$ cat config.mk
export PLATFORM = ihp-sg13g2
export DESIGN_NAME = bist_march_ctrl
export DESIGN_NICKNAME = d
export VERILOG_FILES = /design/src/rtl/bist_pkg.sv /design/src/rtl/bist_addr_gen.sv /design/src/rtl/bist_march_ctrl.sv
export SDC_FILE = /design/constraint.sdc
export NUM_CORES = 1
export LEC_CHECK = 0
export BUFFER_PORTS_ARGS = -buffer_cell sg13g2_buf_2
export CAP_MARGIN = 0
export CORE_MARGIN = 22
export CORE_UTILIZATION = 40
export CTS_CLUSTER_SIZE = 7
export DETAILED_ROUTE_END_ITERATION = 10
export SKIP_CTS_REPAIR_TIMING = 1
export SLEW_MARGIN = 20
export SYNTH_ARGS = -nofsm -noshare
export SYNTH_HDL_FRONTEND = slang
export SYNTH_SLANG_ARGS = --single-unit
$ cat constraint.sdc
create_clock -name i_clk -period 3.1 [get_ports i_clk]
set_input_delay 0.93 -clock i_clk [delete_from_list [all_inputs] [get_ports i_clk]]
set_output_delay 0.93 -clock i_clk [all_outputs]
set_load 0.01 [all_outputs]
$ cat src/rtl/bist_pkg.sv
// bist_pkg: shared encodings and March element tables for the SRAM BIST controller
package bist_pkg;

    typedef enum logic [1:0] {
        ST_IDLE  = 2'd0,
        ST_RUN   = 2'd1,
        ST_DRAIN = 2'd2,
        ST_DONE  = 2'd3
    } state_t;

    typedef enum logic {
        MODE_MARCH_C = 1'b0,
        MODE_MATS_P  = 1'b1
    } mode_t;

    // Per-element op description; bit 0 of rd/pat is the first op at an address.
    typedef struct packed {
        logic       two_ops;
        logic [1:0] rd;
        logic [1:0] pat;
    } elem_t;

    // March C-: up(w0) up(r0,w1) up(r1,w0) down(r0,w1) down(r1,w0) down(r0)
    // MATS+   : up(w0) up(r0,w1) down(r1,w0)
    function automatic elem_t get_elem(mode_t m, logic [2:0] idx);
        elem_t e;
        e = '0;
        if (m == MODE_MATS_P) begin
            case (idx)
                3'd1:    e = {1'b1, 2'b01, 2'b10};
                3'd2:    e = {1'b1, 2'b01, 2'b01};
                default: e = {1'b0, 2'b00, 2'b00};
            endcase
        end else begin
            case (idx)
                3'd1:    e = {1'b1, 2'b01, 2'b10};
                3'd2:    e = {1'b1, 2'b01, 2'b01};
                3'd3:    e = {1'b1, 2'b01, 2'b10};
                3'd4:    e = {1'b1, 2'b01, 2'b01};
                3'd5:    e = {1'b0, 2'b01, 2'b00};
                default: e = {1'b0, 2'b00, 2'b00};
            endcase
        end
        return e;
    endfunction

    function automatic logic elem_is_down(mode_t m, logic [2:0] idx);
        return (m == MODE_MATS_P) ? (idx == 3'd2) : (idx >= 3'd3);
    endfunction

    function automatic logic is_last_elem(mode_t m, logic [2:0] idx);
        return idx == ((m == MODE_MATS_P) ? 3'd2 : 3'd5);
    endfunction

endpackage

$ cat src/rtl/bist_addr_gen.sv
// bist_addr_gen: up/down address counter with load-to-start, step and last-address flag
module bist_addr_gen #(
    parameter int ADDR_W = 8
) (
    input  logic              i_clk,
    input  logic              i_rst,
    input  logic              i_load,
    input  logic              i_load_down,
    input  logic              i_step,
    output logic [ADDR_W-1:0] o_addr,
    output logic              o_last
);

    logic [ADDR_W-1:0] r_addr;
    logic              r_down;

    // Load jumps to the first address of the element's direction; step walks toward the far end.
    always_ff @(posedge i_clk) begin
        if (!i_rst) begin
            r_addr <= '0;
            r_down <= 1'b0;
        end else if (i_load) begin
            r_down <= i_load_down;
            r_addr <= i_load_down ? '1 : '0;
        end else if (i_step) begin
            r_addr <= r_down ? r_addr - 1'b1 : r_addr + 1'b1;
        end
    end

    assign o_addr = r_addr;
    assign o_last = r_down ? (r_addr == '0) : (r_addr == '1);

endmodule

$ cat src/rtl/bist_march_ctrl.sv
// bist_march_ctrl: March C- / MATS+ SRAM BIST controller with pipelined read compare
module bist_march_ctrl
    import bist_pkg::*;
#(
    parameter int ADDR_W       = 8,
    parameter int DATA_W       = 4,
    parameter int STOP_ON_FAIL = 0
) (
    input  logic              i_clk,
    input  logic              i_rst,
    input  logic              i_start,
    input  logic              i_mode,
    input  logic [DATA_W-1:0] i_sram_rdata,
    output logic              o_mux_sel,
    output logic              o_cen,
    output logic              o_wen,
    output logic [ADDR_W-1:0] o_sram_addr,
    output logic [DATA_W-1:0] o_sram_wdata,
    output logic              o_busy,
    output logic              o_done,
    output logic              o_pass,
    output logic [ADDR_W-1:0] o_fail_addr
);

    state_t            r_state, w_next;
    mode_t             r_mode;
    logic [2:0]        r_elem;
    logic              r_op;
    logic              r_rearm;
    logic              r_cmp_valid;
    logic              r_exp_pat;
    logic [ADDR_W-1:0] r_exp_addr;
    logic              r_pass;
    logic [ADDR_W-1:0] r_fail_addr;

    elem_t             w_elem;
    logic              w_rd, w_pat, w_op_last, w_elem_last, w_addr_last;
    logic              w_miss, w_abort, w_issue, w_launch, w_load, w_load_down, w_step;
    logic [ADDR_W-1:0] w_addr;

    assign w_elem      = get_elem(r_mode, r_elem);
    assign w_rd        = w_elem.rd[r_op];
    assign w_pat       = w_elem.pat[r_op];
    assign w_op_last   = !w_elem.two_ops || r_op;
    assign w_elem_last = is_last_elem(r_mode, r_elem);
    assign w_miss      = r_cmp_valid && (i_sram_rdata != {DATA_W{r_exp_pat}});
    assign w_abort     = (STOP_ON_FAIL != 0) && w_miss && (r_state == ST_RUN);
    assign w_issue     = (r_state == ST_RUN) && !w_abort;
    // A relaunch from DONE needs start to have been seen low while in DONE.
    assign w_launch    = i_start && ((r_state == ST_IDLE) || ((r_state == ST_DONE) && r_rearm));
    assign w_load      = w_launch || (w_issue && w_op_last && w_addr_last && !w_elem_last);
    assign w_load_down = w_launch ? elem_is_down(mode_t'(i_mode), 3'd0)
                                  : elem_is_down(r_mode, r_elem + 3'd1);
    assign w_step      = w_issue && w_op_last && !w_addr_last;

    bist_addr_gen #(.ADDR_W(ADDR_W)) u_addr_gen (
        .i_clk      (i_clk),
        .i_rst      (i_rst),
        .i_load     (w_load),
        .i_load_down(w_load_down),
        .i_step     (w_step),
        .o_addr     (w_addr),
        .o_last     (w_addr_last)
    );

    // State register.
    always_ff @(posedge i_clk) begin
        if (!i_rst) r_state <= ST_IDLE;
        else        r_state <= w_next;
    end

    // Next-state and SRAM-port decode.
    always_comb begin
        w_next       = r_state;
        o_mux_sel    = 1'b0;
        o_cen        = 1'b0;
        o_wen        = 1'b0;
        o_sram_addr  = '0;
        o_sram_wdata = '0;
        o_busy       = 1'b0;
        o_done       = 1'b0;
        case (r_state)
            ST_IDLE:  w_next = w_launch ? ST_RUN : ST_IDLE;
            ST_RUN: begin
                o_mux_sel    = 1'b1;
                o_busy       = 1'b1;
                o_cen        = w_issue;
                o_wen        = w_issue && !w_rd;
                o_sram_addr  = w_addr;
                o_sram_wdata = {DATA_W{w_pat}};
                if (w_abort || (w_op_last && w_addr_last && w_elem_last)) w_next = ST_DRAIN;
            end
            ST_DRAIN: begin
                o_busy = 1'b1;
                w_next = ST_DONE;
            end
            ST_DONE: begin
                o_done = 1'b1;
                w_next = w_launch ? ST_RUN : ST_DONE;
            end
            default:  w_next = ST_IDLE;
        endcase
    end

    // Sequencing through elements/ops, registering read expectations and recording the first miscompare.
    always_ff @(posedge i_clk) begin
        if (!i_rst) begin
            r_mode      <= MODE_MARCH_C;
            r_elem      <= '0;
            r_op        <= 1'b0;
            r_rearm     <= 1'b0;
            r_cmp_valid <= 1'b0;
            r_exp_pat   <= 1'b0;
            r_exp_addr  <= '0;
            r_pass      <= 1'b1;
            r_fail_addr <= '0;
        end else begin
            r_rearm     <= (r_state == ST_DONE) && (r_rearm || !i_start);
            r_cmp_valid <= w_issue && w_rd;
            r_exp_pat   <= w_pat;
            r_exp_addr  <= w_addr;
            if (w_launch) begin
                r_mode      <= mode_t'(i_mode);
                r_elem      <= '0;
                r_op        <= 1'b0;
                r_pass      <= 1'b1;
                r_fail_addr <= '0;
            end else begin
                if (w_issue) begin
                    r_op <= !w_op_last;
                    if (w_op_last && w_addr_last && !w_elem_last) r_elem <= r_elem + 3'd1;
                end
                if (w_miss && r_pass) begin
                    r_pass      <= 1'b0;
                    r_fail_addr <= r_exp_addr;
                end
            end
        end
    end

    assign o_pass      = r_pass;
    assign o_fail_addr = r_fail_addr;

endmodule

=== Word-level counts from Yosys, hierarchy flattened ===
Cells that the tools add are included.

* Flip-flop bits (word level): 36
* Output and inout bits: 26
* Word-level logic and storage cells: 88

* $add $sub $neg: 3
* $lt $le $gt $ge: 2
* Eq/ne operators: 13
* Muxes and demuxes: 25
* Bitwise gates (word level): 1
* Reduce and logical (&&, ||, !) cells: 32

{| class="wikitable"
|+ Operators with widths
! operator !! count
|-
| $mux 8 || 5
|-
| $pmux 5 s3 || 1
|-
| $logic_and 1x1->1 || 14
|-
| $mux 1 || 12
|-
| $pmux 5 s2 || 1
|-
| $eq 3x2->1 const B || 3
|-
| $add 8x1->8 const B || 1
|-
| $eq 8x8->1 const B || 1
|-
| $logic_not 8->1 || 1
|-
| $pmux 2 s4 || 1
|-
| $reduce_or 2->1 || 4
|-
| $sub 8x1->8 const B || 1
|-
| $eq 3x3->1 const B || 2
|-
| $logic_not 1->1 || 6
|-
| $mux 5 || 1
|-
| $eq 2x2->1 const B || 2
|-
| $logic_or 1x1->1 || 4
|-
| $mux 2 || 2
|-
| $mux 4 || 1
|-
| $ne 4x4->1 || 1
|-
| $add 3x1->3 const B || 1
|-
| $eq 3x1->1 const B || 1
|-
| $eq 3x3->1 || 1
|-
| $ge 3x2->1 const B || 1
|-
| 8 further kinds || 8
|}

=== Longest topological paths before layout ===
Gate-level depths: netlist of run 1.

* Depth in word-level cells: 11
* Gate-level depth with buffers: 7
* Mapped depth without buffers: 6

=== Cells and area by module ===
From an unflattened synthesis of run 1, not the netlist that was laid out.

* Cell total of the unflattened synthesis: 226
* Area total of the unflattened synthesis: 3719.4 um^2

{| class="wikitable"
|+ Modules (own cells, without submodules)
! module !! times used !! cells an instance !! area each (um^2) !! sequential area each (um^2)
|-
| bist_march_ctrl || 1 || 153 || 2576.3 || 1322.7
|-
| bist_addr_gen || 1 || 73 || 1143.0 || 440.9
|}

=== Worst setup path after synthesis of run 1 ===
OpenSTA, ideal clock, no wires.

* Kind: flip-flop to output port
* Start point: register r_elem[1]
* End point: output o_sram_wdata[1]
* Data arrival time: 0.867 ns
* Data required time: 2.170 ns
* Path slack: 1.303 ns
* Cell stages (with the launch flop): 7
* Cells stage by stage: dfrbpq_1 buf_1 a21oi_1 mux2_1 a22oi_1 nor2_1 buf_1

* Word-level cells in the longest chain between the ends: 7
* Elaborated cells on any way between the ends: 13
* Classes of those cells: eq/ne (5); mux (6); reduce/logical (2)

{| class="wikitable"
|+ RTL lines
! element !! RTL line !! RTL
|-
| start: declaration || bist_march_ctrl.sv:27 || <nowiki>logic [2:0] r_elem;</nowiki>
|-
| start signal: assignment || bist_march_ctrl.sv:131 || <nowiki>if (w_op_last && w_addr_last && !w_elem_last) r_elem <= r_elem + 3'd1;</nowiki>
|-
| $eq 3x2->1, or another cell as far along || bist_pkg.sv:35 || <nowiki>case (idx)</nowiki>
|-
| $reduce_or 2->1 (no line) || -- ||
|-
| $pmux 5 s3 || bist_pkg.sv:35 ||
|-
| $mux 5 (*) || bist_pkg.sv:28 || <nowiki>if (m == MODE_MATS_P) begin</nowiki>
|-
| $mux 1 (implied by the code) (*) (2 in series) || bist_march_ctrl.sv:43 || <nowiki>assign w_pat = w_elem.pat[r_op];</nowiki>
|-
| $mux 4 (*) || bist_march_ctrl.sv:82 || <nowiki>case (r_state)</nowiki>
|-
| end: declaration || bist_march_ctrl.sv:18 || <nowiki>output logic [DATA_W-1:0] o_sram_wdata,</nowiki>
|}

Every way passes the cells marked *; elsewhere a longest branch is shown, timed or not. The select of a mux whose other input is x is not followed.

=== Worst setup path after layout of run 1 ===
* Start point: register r_elem[0]
* End point: output o_sram_wdata[3]

The elaborated chain is that of the path after synthesis.

==> run summary, run 1 <==
Max-slew violations -> 0
Critical Path AT -> 1.21 ns
Reg2reg start -> r_elem[1]
Die Y -> 141 um
Hold depth -> 1
Clk_skew -> 0.00478 ns
Setup CP Type -> reg -> out
H-tree levels -> 3
Routed wire length -> 6.95 mm
First drt pass iteration count -> 4
Syn Area/Cell -> 15.8 um^2
Initial DRC Count -> 76
Largest area contributor in the netlist -> dfrbpq_1
RSZ-0062 raised after global routing -> no
Final core utilization -> 48.5%
Max-fanout violation count -> 0
CP startpoint -> r_elem[0]
Largest net degree at the start of global routing -> 9
Yosys reg bits -> 36
Initial Util -> 41.4%
Worst setup EP type -> output port
Most frequent cells in the layout -> dfrbpq_1 (36), tiehi (36), buf_2 (33)
Maxcap violations -> 0
GRT Overall Usage -> 4.98%
Lkg Pwr -> 310 nW
Hold path startpoint -> u_addr_gen.o_addr[7]
Port Buf Inserts -> 33
Setup TNS -> 0 ns
Layout area overhead -> 16.9%
Number of global-route vias before repair -> 1790
Status -> complete, no violations
CP Max Fanout -> 8
Fin. Hold Viols -> 0
Synth unique cells -> 29
CTS clock-pin slew for the worst setup and hold paths -> 0.04 ns
Longest Clk Path Bufs -> 2
Wire per inst -> 21.7 um
Setup crit start kind -> register
Final worst slack -> 0.962 ns
Boundary Pins -> 34
Tmin final -> 2.14 ns
Post-Syn Area -> 3800 um^2
PwrDens -> 207 nW/um^2
Final period utilization -> 69.0%
Total core area -> 9160 um^2
Final nets -> 326
Slew Limit Headroom -> 84.2%
First-pass GRT wire length -> 10.9 mm
Ant. Diodes -> 0
HPWL after detailed placement -> 5.44 mm
CTS Root Cell -> buf_4
Worst-skew pair later-pin latency -> 0.23 ns
Num Clock Sinks -> 36
Post-synthesis sequential area ratio -> 46.4%
Placement Setup Slack -> 1.20 ns
Die footprint -> 20000 um^2
Vias per cell -> 5.60
Reg2reg path depth -> 7
Slew of the pin with the lowest slew margin -> 0.396 ns
Global route overflow -> 0
Worst Path Required -> 2.17 ns
Cell count after synthesis -> 241
Die W -> 141 um
CTS buffer count -> 9
Total number of vias -> 1792
# rows -> 25
Fillers -> 561
Final ANT Viol Nets -> 0
Antenna violations before repair -> 0
Peak supply drop -> 1.97 mV
Final setup vio count -> 0
Post-synth top area share -> 46.4%
CTS tree -> done
HP Class -> reg -> reg
# Taps -> 0
Final GP Congestion -> 0.505
DRC viols -> 0
Dominant cells by area after synthesis -> dfrbpq_1 (46%), mux2_1 (5.7%), nor2_1 (5.5%)
Top_reg_cell synth -> dfrbpq_1
Fraction of layout instances using a drive strength above 1 -> 15.0%
Ys Warns -> 1
Layout Cells excl Fill -> 320
FMAX -> 468 MHz
Placed Instances -> 307
## layout make-up
type                       count  area (um^2)  share of cell area [%]
timing repair buffer          43          372                    8.38
sequential                    36         1760                    39.7
tie                           36          261                    5.88
multi-input combinational    177         1810                    40.7
inverter                      15         81.6                    1.84
clock inverter                 4         21.8                   0.490
clock buffer                   9          131                    2.94
## metal layers
metal	vias to the layer above	global-route usage, %	routed length, um
Metal1	974	-	-
Metal4	0	0	96
Metal2	794	13.2	3830
Metal3	24	7.43	3020
Metal5	-	0	0
## final timing paths
path / to / slack [ns]
max: o_sram_wdata[3] / 0.96
min: r_exp_addr[7] / 0.32
max reg2reg: u_addr_gen.o_addr[2] / 1.39
min reg2reg: r_exp_addr[7] / 0.32
## cells in the mapped netlist, types with 2 or more instances
cell	instances
a21o_1	5
a21oi_1	7
a221oi_1	10
a22oi_1	8
and2_1	20
and3_1	3
buf_1	9
buf_8	3
dfrbpq_1	36
inv_1	15
mux2_1	12
nand2_1	27
nand2b_1	4
nand3_1	10
nand4_1	8
nor2_1	29
nor2b_1	6
nor2b_2	4
nor3_1	2
o21ai_1	8
xnor2_1	5
xor2_1	3
## through the flow
| stage | instance area [um^2] | hold WS, ns | power (W) |
|---|---|---|---|
| floorplan | 4050 | 0.274 | 0.000687 |
| CTS | 4440 | 0.320 | 0.000927 |
| global route | 4440 | 0.333 | 0.000948 |
| global placement | 4290 | 0.303 | 0.000705 |
| detailed placement | 4290 | 0.305 | 0.000706 |
| finish | 4440 | 0.316 | 0.000920 |
## power breakdown
group | switching, W | total (W) | internal [W]
Clock | 0.000110 | 0.000221 | 0.000110
Combinational | 0.0000363 | 0.0000567 | 0.0000204
Sequential | 0.00000647 | 0.000642 | 0.000636
Total | 0.000153 | 0.000920 | 0.000766
## cell families after synthesis
logic type / synth area share (%)
AOI/OAI and AO/OA: 11.4
xor gates and xnor gates: 3.06
buffers and inverters: 5.73
DFF: 46.4
muxes: 5.73
other: 0.191
and+or+nand+nor: 27.5
## critical path, stage by stage, from the launching register on
cell and delay (ns):
dfrbpq_1 0.18, buf_1 0.16, inv_1 0.10, a21oi_1 0.09
mux2_1 0.11, a22oi_1 0.09, nor2_1 0.13, buf_2 0.13
## state kept, by name, indices dropped and copies added, names as in the netlist, 2 cells and up
| register | cells |
|---|---|
| r_elem | 3 |
| r_exp_addr | 8 |
| o_fail_addr | 8 |
| r_state | 2 |
| u_addr_gen.o_addr | 8 |
Power figures use the tool's default switching activity.
==> inputs of run 2 (changes only) <==
clock period = 1.7 ns   (was 3.1 ns; I/O delays follow)
==> run 2 against run 1 <==
Effect of this change:
- core utilization grew 0.50 points
- register-to-register slack got worse by 1.2 ns
- sequential cell count is the same
- largest power group unchanged
- clock-buffer cell count unchanged
==> run summary, run 2 (same netlist as run 1, synthesis figures left out) <==
DRC viols -> 0 (unchanged)
Most common cell after layout, fill and taps aside -> tiehi
GRT Overall Usage -> 4.88% (-0.11 points)
Placed Instances -> 309 (+0.65%)
Global route overflow -> 0 (unchanged)
Final nets -> 329 (+0.92%)
Slowest CP cell -> dfrbpq_1
Wire per inst -> 21.1 um (-2.9%)
Worst Path Required -> 1.19 ns (-0.98 ns)
Hold depth -> 1 (unchanged)
HPWL after detailed placement -> 5.31 mm (-2.3%)
CTS clock-pin slew for the worst setup and hold paths -> 0.04 ns (about the same)
Initial DRC Count -> 73 (-3.9%)
Most frequent cells in the layout -> tiehi (36), buf_2 (35), dfrbpq_1 (35)
Routed length on Metal2 -> 3.61 mm (-5.9%)
CP cell instances -> buf_2, nor2_2, or2_1, a221oi_1, nor2_1, buf_2
Reg2reg start -> r_elem[1]
DR WL Metal3 -> 2.97 mm (-1.7%)
First-pass GRT wire length -> 10.7 mm (-1.9%)
Metal4 wire len -> 234 um (+140%)
Number of global-route vias before repair -> 1790 (unchanged)
Vias per cell -> 5.52 (-1.4%)
Port Buf Inserts -> 33 (unchanged)
First drt pass iteration count -> 4 (unchanged)
Crit-path most repeated cell -> buf_2
FMAX -> 627 MHz
CP max stage delay -> 0.25 ns (+0.07 ns)
Final ANT Viol Nets -> 0 (unchanged)
Num Clock Sinks -> 36 (unchanged)
CTS buffer count -> 9 (unchanged)
Max-slew violations -> 0 (unchanged)
# Taps -> 0 (unchanged)
HP Class -> reg -> reg
Max-fanout violation count -> 0 (unchanged)
Initial Util -> 41.4% (unchanged)
Clk_skew -> 0.00401 ns (-0.000771 ns)
PwrDens -> 374 nW/um^2 (+81%)
Layout area overhead -> 18.1%
Total core area -> 9160 um^2 (unchanged)
CTS tree -> done
Reg2reg setup slack -> 0.24 ns (-1.15 ns)
Setup TNS -> 0 ns (unchanged)
CP Max Fanout -> 7 (-1)
Fraction of layout instances using a drive strength above 1 -> 17.3% (+2.3 points)
CTS Root Cell -> buf_4
Setup crit start kind -> register
Lkg Pwr -> 308 nW (-0.83%)
Antenna violations before repair -> 0 (unchanged)
Longest Clk Path Bufs -> 2 (unchanged)
Final period utilization -> 93.9%
Worst setup EP type -> output port
Worst-skew pair later-pin latency -> 0.23 ns (about the same)
Hold path startpoint -> u_addr_gen.o_addr[7]
Crit-path leading delay family -> flip-flops
Boundary Pins -> 34 (unchanged)
Slew of the pin with the lowest slew margin -> 0.326 ns (-0.0698 ns)
Maxcap violations -> 0 (unchanged)
Peak supply drop -> 3.01 mV (+53%)
Final GP Congestion -> 0.491 (-2.7%)
Layout Cells excl Fill -> 323 (+0.94%)
Ant. Diodes -> 0 (unchanged)
Largest net degree at the start of global routing -> 9 (unchanged)
# rows -> 25 (unchanged)
Fin. Hold Viols -> 0 (unchanged)
Total number of vias -> 1784 (-0.45%)
Critical Path AT -> 1.09 ns (-0.12 ns)
Setup CP Type -> reg -> out
Final setup vio count -> 0 (unchanged)
H-tree levels -> 3 (unchanged)
Die Y -> 141 um (unchanged)
Status -> complete, no violations
Number of buffers and inverters on the critical path -> 2 (-1)
Critical R2R Capture -> u_addr_gen.o_addr[1]
Hold path endpoint -> r_exp_addr[7]
Slew Limit Headroom -> 87.0% (+2.8 points)
Tmin final -> 1.60 ns
Die W -> 141 um (unchanged)
Die footprint -> 20000 um^2 (unchanged)
Reg2reg path depth -> 7 (unchanged)
Routed wire length -> 6.81 mm (-2.0%)
[run 2: cell type report]
type                       instances  area, um^2
clock inverter                     4        21.8
sequential                        36        1770
tie                               36         261
clock buffer                       9         131
fill                             552        4680
multi-input combinational        177        1830
timing repair buffer              46         397
inverter                          15        83.5
[run 2: how the worst max path moves through the flow]
stage | start | endpoint | slack (ns) | cells past startpoint
5_1_grt | r_elem[2] | o_wen | -0.02 | 6
3_5_place_dp | r_state[0] | u_addr_gen.o_addr[4] | 0.22 | 6
4_1_cts | r_elem[1] | o_sram_wdata[0] | 0.005 | 6
6_report | r_elem[1] | o_wen | 0.10 | 6
3_3_place_gp | r_state[0] | u_addr_gen.o_addr[7] | 0.21 | 6
2_1_floorplan | r_elem[1] | o_sram_wdata[1] | 0.32 | 6
[run 2: worst register-to-register path, stage delays in order (launching register included)]
cell	delay, ns
dfrbpq_1	0.25
buf_1	0.15
nor2b_2	0.09
a22oi_1	0.17
nor2b_1	0.15
a22oi_1	0.08
nor2_1	0.28
a221oi_1	0.15
[run 2: metal layers]
metal / share of wire [%] / global-route usage (%) / up-vias
Metal1: - / - / 976
Metal2: 53 / 12.7 / 754
Metal3: 44 / 7.49 / 54
Metal4: 3.4 / 0 / 0
Metal5: 0 / 0 / -
[run 2: metrics by stage]
step	hold WS, ns	util [%]	instance area [um^2]	total power [W]	worst slack (ns)
floorplan	0.274	-	4050	0.00125	0.323
global placement	0.312	47.0	4300	0.00129	0.210
detailed placement	0.313	47.0	4300	0.00129	0.224
CTS	0.324	48.6	4460	0.00169	0.00510
global route	0.333	49.0	4490	0.00174	-0.0192
finish	0.318	49.0	4490	0.00168	0.104
[run 2: report_power, final]
group | total (W) | switching, W | internal, W
Clock | 0.000403 | 0.000202 | 0.000201
Sequential | 0.00117 | 0.0000125 | 0.00116
Combinational | 0.000102 | 0.0000639 | 0.0000380
